--- config.mk ---
export PLATFORM = asap7
export DESIGN_NAME = hit_judge
export DESIGN_NICKNAME = d
export VERILOG_FILES = /design/src/rtl/hit_judge.sv
export SDC_FILE = /design/constraint.sdc
export NUM_CORES = 1
export LEC_CHECK = 0
export BUFFER_PORTS_ARGS = -buffer_cell BUFx2_ASAP7_75t_R
export CAP_MARGIN = 20
export CORE_MARGIN = 1
export CORE_UTILIZATION = 45
export CORNER = TC
export DETAILED_ROUTE_END_ITERATION = 10
export PLACE_DENSITY = 0.69
export SLEW_MARGIN = 0
export SYNTH_ARGS = -nofsm -noshare
export SYNTH_HDL_FRONTEND = slang
export SYNTH_SLANG_ARGS = --single-unit
--- constraint.sdc ---
# times in ps, capacitances in fF
create_clock -name CLOCK -period 290 [get_ports CLOCK]
set_input_delay 58 -clock CLOCK [delete_from_list [all_inputs] [get_ports CLOCK]]
set_output_delay 58 -clock CLOCK [all_outputs]
set_load 3 [all_outputs]
--- src/rtl/hit_judge.sv ---
// Per-column hit/miss judge: key synchroniser + edge detect, IDLE/ARMED/COOL FSM,
// saturating score and combo counters. Response lands 3 edges after a KEY rise.
module hit_judge #(
   parameter int SCORE_W  = 10,
   parameter int COMBO_W  = 7,
   parameter int BONUS_AT = 8
) (
   input  logic               CLOCK,
   input  logic               RESET,
   input  logic               CLEAR,
   input  logic               KEY,
   input  logic               TARGET,
   output logic               GOTCHA,
   output logic               MISS,
   output logic [SCORE_W-1:0] SCORE,
   output logic [COMBO_W-1:0] COMBO
);

   typedef enum logic [1:0] {IDLE, ARMED, COOL} state_t;

   state_t             state;
   logic               s1, s2, s3;
   logic               press;
   logic               hit, miss;
   logic [SCORE_W:0]   score_sum;
   logic [SCORE_W-1:0] score_next;
   logic [COMBO_W-1:0] combo_next;

   // s1/s2 double as the synchroniser for the raw key; s3 gives the edge detect
   assign press = s2 & ~s3;

   always_comb begin
      hit  = 1'b0;
      miss = 1'b0;
      case (state)
         IDLE: begin
            hit  = TARGET & press;
            miss = ~TARGET & press;
         end
         ARMED: begin
            hit  = press;
            miss = ~TARGET & ~press;
         end
         default: ;
      endcase
   end

   // bonus is chosen from the combo before this hit increments it
   assign score_sum  = {1'b0, SCORE} +
                       ((int'(COMBO) >= BONUS_AT) ? (SCORE_W+1)'(2) : (SCORE_W+1)'(1));
   assign score_next = score_sum[SCORE_W] ? '1 : score_sum[SCORE_W-1:0];
   assign combo_next = (&COMBO) ? COMBO : COMBO + COMBO_W'(1);

   always_ff @(posedge CLOCK or posedge RESET) begin
      if (RESET) begin
         state  <= IDLE;
         s1     <= 1'b0;
         s2     <= 1'b0;
         s3     <= 1'b0;
         GOTCHA <= 1'b0;
         MISS   <= 1'b0;
         SCORE  <= '0;
         COMBO  <= '0;
      end else if (CLEAR) begin
         state  <= IDLE;
         s1     <= 1'b0;
         s2     <= 1'b0;
         s3     <= 1'b0;
         GOTCHA <= 1'b0;
         MISS   <= 1'b0;
         SCORE  <= '0;
         COMBO  <= '0;
      end else begin
         s1     <= KEY;
         s2     <= s1;
         s3     <= s2;
         GOTCHA <= hit;
         MISS   <= miss;
         if (hit) begin
            SCORE <= score_next;
            COMBO <= combo_next;
         end else if (miss) begin
            COMBO <= '0;
         end
         case (state)
            IDLE: begin
               if (hit)         state <= COOL;
               else if (TARGET) state <= ARMED;
            end
            ARMED: begin
               if (hit)       state <= COOL;
               else if (miss) state <= IDLE;
            end
            COOL: begin
               // the light dropping during GOTCHA is absorbed here, never a miss
               if (!TARGET) state <= IDLE;
            end
            default: state <= IDLE;
         endcase
      end
   end

endmodule

==> results_dict.tcl, run 1 <==
set metrics [dict create \
    finalCritPeriodShare_pct 97.37 \
    cts_tree "built" \
    ir_worst_vdd_mv 1.379 \
    crit_chain "OR4x1, OR3x1, OR5x1, OA21x2, OAI22x1" \
    yosysSeqAreaShare_pct 43.91 \
    cp_num_buf_inv 0 \
    routabilityCongestion 0.5170 \
    grt_usage_pct 6.827 \
    postSynthAreaPerCell_um2 0.1439 \
    coreArea_um2 43.74 \
    htreeDepth 1 \
    synth_top_cell_area_share_pct 43.91 \
    hold-path-endpoint "s1" \
    worstMarginPinSlew_ps 204.8 \
    maxCapViolations 0 \
    wl_um 406 \
    cts_sinks 24 \
    cp-start-kind "register" \
    path_class "reg2reg" \
    slew_headroom_pct 36.01 \
    endpoint_kind "register" \
    power.density_nw_per_um2 5355 \
    rows 24 \
    setup_tns_ps 0 \
    postSynth.asyncResetShare_pct 100.0 \
    cts_buffers 3 \
    cts_resized 0 \
    rsz0062_at_grt "false" \
    critPathTopFamily "simple AND/OR/NAND/NOR gates" \
    grt_pass1_vias 1467 \
    postCtsSetupRepairBufs 0 \
    layout-drive-gt1-share_pct 32.52 \
    grt_pass1_wl_um 668 \
    hp-start "KEY" \
    ys_ff_latch 24 \
    drtIter0Drc 16 \
    io_buffers 23 \
    cts-root-buf "BUFx2" \
    dieArea_um2 77.18 \
    final_cell_mix "26 x INVx1, 26 x BUFx2, 24 x DFFASRHQNx1, 24 x TIEHIx1, 15 x BUFx3" \
    slew_violations 0 \
    rr_endpoint "SCORE[6]" \
    start_util_pct 47.37 \
    multi_input_area_um2 10.13 \
    clk_pin_slew_worst_paths_ps 38 \
    grt_start_max_net_pins 25 \
    ys.warnings.count 1 \
    finalSetupViolCount 0 \
    drc_errors 0 \
    die_x_um 8.785 \
    p_leak_uw 0.01993 \
    rrSetupSlack_ps 8 \
    hpwl_um 328.2 \
    r2r_start "SCORE[3]" \
    hold_depth 2 \
    r2r_cells 5 \
    synthFlopType "DFFASRHQNx1" \
    syn_inst 144 \
    dr_wl_m4_um 26 \
    hold_viol 0 \
    area_growth_pct 26.25 \
    slowest_delay_ps 70 \
    die_height_um 8.785 \
    fmax_mhz 3542 \
    diodes 0 \
    fillCellCount 250 \
    dr.pass1.iters 4 \
    cts_buffer_depth 2 \
    avgViaCountPerCell 6.016 \
    clock_skew_ps 4.258 \
    yosys.cell_types.count 32 \
    min_period_ps 282.4 \
    hold_buffers 0 \
    hold_path.class "in2reg" \
    design_area_um2 26.16 \
    synth_top_cell_by_area "DFFASRHQNx1" \
    grt-ovfl-total 0 \
    wl_per_cell_um 1.598 \
    io_pins 24 \
    seqCellArea_um2 9.098 \
    status "completed" \
    netlist_top_cells_area "DFFASRHQNx1 44%, INVx1 5.5%, OR3x1 5.5%, NOR2x1 3.8%, AND2x2 3.0%" \
    placement.cell_area_um2 25.85 \
    clk-insertion-delay-late_ps 48 \
    path_max_fanout 6 \
    m3_length_um 207 \
    detail-route-antenna-nets 0 \
    worstPathArrival_ps 312 \
    slowest_stage "DFFASRHQNx1" \
    vias 1528 \
    critPathRequiredTime_ps 319 \
    wl_m2_um 158 \
    nNetsFinal 213 \
    syn_area_um2 20.72 \
]
==> cell type report <==
cell class | instances | share of cell area, %
sequential | 24 | 34.78
multi-input combinational | 89 | 38.74
tap | 48 | 5.351
clock buffer | 3 | 0.8361
tie | 24 | 4.013
timing repair buffer | 38 | 11.43
inverter | 28 | 4.850
==> per-layer routing <==
metal / vias up / GRT usage, % / part of all wire (%)
M3: 70 / 13.36 / 51
M7: - / 0 / 0
M6: 0 / 0 / 0
M1: 601 / - / -
M2: 840 / 16.10 / 39
M5: 0 / 2.413 / 3.4
M4: 17 / 1.394 / 6.4
==> sequential cells by signal (all words and copies together), names as in the netlist <==
register  cells
SCORE        10
COMBO         7
state         2
GOTCHA        1
MISS          1
s1            1
s2            1
s3            1
==> cell families (layout without fill, tap and decap cells) <==
group | count (synthesis) | after routing | share of synthesized area (%)
AND/OR/NAND/NOR | 55 | 55 | 25.83
AO/OA/AOI/OAI | 33 | 33 | 22.31
buffers and inverters | 30 | 69 | 6.967
flip-flops | 24 | 24 | 43.91
other | 1 | 24 | 0.2111
XOR/XNOR | 1 | 1 | 0.7741
==> how the worst max path moves through the flow <==
stage / startpoint / end / slack, ps / cells past startpoint
after floorplan: SCORE[3] / SCORE[2] / 5 / 5
after global placement: COMBO[3] / SCORE[6] / 15 / 5
after detailed placement: COMBO[3] / COMBO[3] / 11 / 5
after CTS: COMBO[3] / COMBO[4] / 6 / 5
after global routing: SCORE[3] / SCORE[6] / 2 / 5
final: SCORE[3] / SCORE[6] / 8 / 5
==> power breakdown <==
part / total (uW) / switching (uW) / internal (uW)
registers: 63.3 / 2.55 / 60.7
logic: 38.2 / 22.8 / 15.3
clock network: 38.6 / 27.8 / 10.9
total: 140 / 53.1 / 87.0
==> cell usage after synthesis, types with 2 or more instances <==
master and instances:
AO31x2 2, AO21x1 4, NAND2x1 4, AOI22x1 3
DFFASRHQNx1 24, BUFx3 2, NOR2x1 9, AOI211x1 3
AND3x1 7, AND4x1 3, OAI21x1 5, OA21x2 5
OA31x2 2, OR4x1 5, OR3x1 13, OR5x1 2
OA211x2 3, AOI21x1 2, AND2x2 7, INVx1 26
OAI22x1 2
==> through the flow <==
stage	std cells	util [%]	setup slack (ps)	power, uW	hold WS (ps)
6_report	254	59.80	7.641	140.1	19.78
5_1_grt	254	59.80	2.474	146.5	15.73
4_1_cts	253	59.60	6.113	142.2	18.14
3_5_place_dp	250	59.10	11.04	103.7	54.40
3_3_place_gp	250	59.10	15.42	102.7	55.13
2_1_floorplan	167	-	4.701	92.59	52.81
No activity file was read; power rests on OpenSTA's default activity.
==> run 2: changes to the inputs <==
- CTS_BUF_LIST: unset -> BUFx16f_ASAP7_75t_R
- PLACE_DENSITY: 0.69 -> 0.78
- SKIP_LAST_GASP: unset -> 1
==> run 2 against run 1 <==
  * Clock skew decreased by 2.1 ps
  * Flip-flop and latch count unchanged
  * Largest power group is now clock
  * Worst hold slack improved by 20 ps
  * Clock power increased to 2.9 times the previous value
  * Fmax increased by 1.0%
  * Clock-buffer cell count unchanged
  * Global-route usage decreased by 0.36 points
  * Critical path depth unchanged
==> results_dict.tcl, run 2 (same netlist as run 1, synthesis figures left out) <==
set metrics [dict create \
    status "completed" \
    layout-drive-gt1-share_pct 33.17 \
    drc_errors 0 \
    diodes 0 \
    combPwrFrac_pct 18.1 \
    grt-ovfl-total 0 \
    dieArea_um2 77.18 \
    hold_path.class "in2reg" \
    hpwl_um 303.1 \
    avgViaCountPerCell 6.121 \
    critPathRequiredTime_ps 310 \
    p_leak_uw 0.02137 \
    final_cell_mix "26 x INVx1, 24 x DFFASRHQNx1, 24 x TIEHIx1, 23 x BUFx2, 16 x BUFx3" \
    dp_worst_setup_slack_ps 8.848 \
    grt_usage_pct 6.463 \
    cts_buffer_depth 2 \
    drtIter0Drc 32 \
    clk_pin_slew_worst_paths_ps 12 \
    die_x_um 8.785 \
    vias 1567 \
    cp-start-kind "register" \
    largest_reg_flops 10 \
    maxCapViolations 0 \
    top_register "SCORE" \
    detail-route-antenna-nets 0 \
    start_util_pct 47.37 \
    rsz0062_at_grt "false" \
    cts_resized 0 \
    clkPwrFrac_pct 51.9 \
    p_int_uw 150.8 \
    fmax_mhz 3578 \
    path_class "reg2reg" \
    hold_viol 0 \
    worstMarginPinSlew_ps 74.39 \
    slew_violations 0 \
    clk-insertion-delay-late_ps 37 \
    min_period_ps 279.5 \
    area_growth_pct 30.61 \
    nNetsFinal 214 \
    p_sw_uw 62.39 \
    finalCritPeriodShare_pct 96.37 \
    grt_pass1_wl_um 644 \
    postLayoutSetupSlackWorst_ps 10.53 \
    swShare_pct 29.26 \
    grt_pass1_vias 1492 \
    setup_tns_ps 0 \
    fillCellCount 229 \
    wl_per_cell_um 1.473 \
    endpoint_kind "register" \
    postCtsSetupRepairBufs 0 \
    pwr-share-seq_pct 30.0 \
    path_max_fanout 5 \
    die_height_um 8.785 \
    worstPathArrival_ps 300 \
    layout_commonest_cell "INVx1" \
    final_util_pct 61.87 \
    cts_buffers 3 \
    power.density_nw_per_um2 7881 \
    cts_tree "built" \
    design_area_um2 27.06 \
    finalSetupViolCount 0 \
    clock_skew_ps 2.160 \
    cts_sinks 24 \
    cts-root-buf "BUFx16f" \
    htreeDepth 1 \
    largest_registers "SCORE x10, COMBO x7, state x2" \
    grt_start_max_net_pins 25 \
    hold_buffers 0 \
    coreArea_um2 43.74 \
    io_pins 24 \
    routabilityCongestion 0.5027 \
    placement.cell_area_um2 26.03 \
    slew_headroom_pct 76.75 \
    wl_um 377 \
    rows 24 \
    io_buffers 23 \
    dr.pass1.iters 2 \
    ir_worst_vdd_mv 4.392 \
]
-- run 2: cell types whose count changed in the layout (fill, tap and decap cells not counted) --
cell / previous run / this run
BUFx2: 26 / 23
INVx3: 1 / 2
BUFx16f: 0 / 3
BUFx3: 15 / 16
-- run 2: layout make-up --
cell class	count	area [um2]	area share [%]
clock inverters	1	0.07290	0.2694
clock buffers	3	0.9623	3.556
tie cells	24	1.050	3.879
multi-input cells	89	10.13	37.45
well taps	48	1.400	5.172
flip-flops and latches	24	9.098	33.62
repair buffers	39	3.076	11.37
inverters	28	1.268	4.687
-- run 2: critical path, stage by stage (launching register included) --
cell,delay [ps]
DFFASRHQNx1,74
OR5x1,61
OR3x1,44
NOR3x1,29
OR3x1,28
AND3x1,26
-- run 2: power groups by stage --
stage	clock (uW)	sequential, uW	combinational [uW]
3_3_place_gp	0	65.1	38.5
2_1_floorplan	0	66.9	25.7
3_5_place_dp	0	65.2	38.7
5_1_grt	114	64.2	41.0
4_1_cts	112	64.0	38.7
6_report	111	63.9	38.6
-- run 2: stage by stage --
step,hold slack (ps),std cells,total power [uW]
floorplan,52.81,167,92.59
global placement,54.97,252,103.7
detailed placement,55.29,252,103.8
finish,39.62,256,213.3
global route,39.48,256,219.4
CTS,39.92,256,214.5
-- run 2: metal layers --
metal	routed length [um]	track usage (%)	vias to the layer above
M1	-	-	604
M2	147	14.63	868
M3	181	12.86	77
M4	34	2.038	18
M5	12	1.908	0
M6	0	0	0
M7	0	0	-
-- run 2: worst paths after layout --
| kind | from | end | slack [ps] | cells past startpoint |
|---|---|---|---|---|
| worst min-delay path | KEY | s1 | 40 | 2 |
| min in group asynchronous | RESET | MISS | 51 | 3 |
| worst min register to register | s1 | s2 | 55 | 1 |
| worst max-delay path | COMBO[3] | COMBO[4] | 11 | 5 |
| worst max register to register | COMBO[3] | COMBO[4] | 11 | 5 |
| max in group asynchronous | RESET | COMBO[3] | 218 | 3 |
==> run 3: changes to the inputs <==
- CELL_PAD_IN_SITES_DETAIL_PLACEMENT: unset -> 0
- CELL_PAD_IN_SITES_GLOBAL_PLACEMENT: unset -> 1
- CORE_UTILIZATION: 45 -> 41
- PLACE_DENSITY: 0.78 -> 0.86
==> run 3 against run 2 <==
  * Worst setup slack worse by 0.68 ps
  * Final cell count is 1.6% higher
  * Design area is 0.48% higher
  * First-iteration DRC count is 53% lower
  * Critical path type unchanged
==> results_dict.tcl, run 3 (same netlist as run 1, synthesis figures left out) <==
set metrics [dict create \
    cts_resized 0 \
    min_period_ps 280.1 \
    cts_buffers 3 \
    grt_start_max_net_pins 25 \
    crit_chain "OR5x1, OR3x1, NOR3x1, OR3x1, AND3x1" \
    rrSetupSlack_ps 10 \
    worstPathArrival_ps 300 \
    cp_common_cell "OR3x1" \
    r2r_start "COMBO[3]" \
    largest_reg_flops 10 \
    drc_errors 0 \
    r2r_cells 5 \
    io_buffers 23 \
    worstMarginPinSlew_ps 77.41 \
    grt-ovfl-total 0 \
    rows 26 \
    wl_per_cell_um 1.542 \
    hold_viol 0 \
    status "completed" \
    dieArea_um2 82.96 \
    avgViaCountPerCell 6.104 \
    coreArea_um2 49.66 \
    total_power_uw 211.0 \
    largest_registers "SCORE x10, COMBO x7, state x2" \
    layout_commonest_cell "INVx1" \
    slowest_stage "DFFASRHQNx1" \
    grt_usage_pct 6.450 \
    fmax_mhz 3570 \
    nNetsFinal 215 \
    detail-route-antenna-nets 0 \
    top_usage_layer "M2" \
    dr.pass1.iters 2 \
    finalCritPeriodShare_pct 96.60 \
    wl_um 401 \
    cts_buffer_depth 2 \
    diodes 0 \
    hpwl_um 312.4 \
    cts-root-buf "BUFx16f" \
    p_leak_uw 0.02140 \
    endpoint_kind "register" \
    final_cell_mix "26 x INVx1, 24 x DFFASRHQNx1, 24 x TIEHIx1, 23 x BUFx2, 17 x BUFx3" \
    use_m3_pct 12.42 \
    drtIter0Drc 15 \
    clk-insertion-delay-late_ps 37 \
    grt_pass1_wl_um 657 \
    cp-start-kind "register" \
    setup_tns_ps 0 \
    final_util_pct 54.76 \
    ir_worst_vdd_mv 2.991 \
    dp_worst_setup_slack_ps 8.525 \
    finalSetupViolCount 0 \
    postLayoutSetupSlackWorst_ps 9.851 \
    cts_sinks 24 \
    cts_tree "built" \
    htreeDepth 1 \
    rsz0062_at_grt "false" \
    die_height_um 9.108 \
    postCtsSetupRepairBufs 0 \
    hold_path.class "in2reg" \
    die_x_um 9.108 \
    clk_pin_slew_worst_paths_ps 11 \
    rr_endpoint "COMBO[4]" \
    grt_pass1_vias 1467 \
    power.density_nw_per_um2 7760 \
    routabilityCongestion 0.5194 \
    layout-drive-gt1-share_pct 33.17 \
    grtUsagem4_pct 1.953 \
    vias 1587 \
    hold_buffers 0 \
    slew_headroom_pct 75.81 \
    cp-startpoint "COMBO[3]" \
    slowest_delay_ps 75 \
    m2_usage_pct 14.60 \
    fillCellCount 267 \
    slew_violations 0 \
    area_growth_pct 31.25 \
    hold_depth 2 \
    maxCapViolations 0 \
    critPathRequiredTime_ps 310 \
    path_max_fanout 5 \
    io_pins 24 \
    path_class "reg2reg" \
    cp-endpoint "COMBO[4]" \
    start_util_pct 41.72 \
    top_register "SCORE" \
    clock_skew_ps 1.994 \
]
## run 3: through the flow
stage / cell area (um2) / hold WS, ps / std cells
4_1_cts: 27.19 / 39.89 / 260
5_1_grt: 27.19 / 38.89 / 260
6_report: 27.19 / 40.23 / 260
3_5_place_dp: 26.23 / 55.13 / 257
2_1_floorplan: 21.72 / 52.81 / 167
3_3_place_gp: 26.23 / 55.06 / 257
## run 3: cell type report
type                       instances  area, um2  share of cell area, %
multi-input combinational         89      10.13                  37.27
inverter                          28      1.268                  4.665
sequential                        24      9.098                  33.46
tie                               24      1.050                  3.861
tap                               52      1.516                  5.576
clock buffer                       3     0.9623                  3.539
timing repair buffer              40      3.164                  11.64
## run 3: critical path: cells and delay by family (launching register included)
kind | cells | cell delay (ps)
DFF | 1 | 75
and+or+nand+nor | 5 | 187
## run 3: where the power goes
part           internal (uW)  switching [uW]  leakage [uW]
sequential              61.8            2.03       0.00346
clock                   71.8            35.9       0.00153
combinational           16.2            23.3        0.0164
total                    150            61.2        0.0214
## run 3: how the worst min path moves through the flow
stage | startpoint | to | slack [ps]
finish | KEY | s1 | 40
global route | KEY | s1 | 39
CTS | KEY | s1 | 40
detailed placement | s1 | s2 | 55
global placement | s1 | s2 | 55
floorplan | s1 | s2 | 53
## run 3: routing by layer
metal | wire (um) | up-vias
M7 | 0 | -
M3 | 194 | 98
M1 | - | 605
M6 | 0 | 0
M4 | 41 | 19
M5 | 18 | 0
M2 | 147 | 865
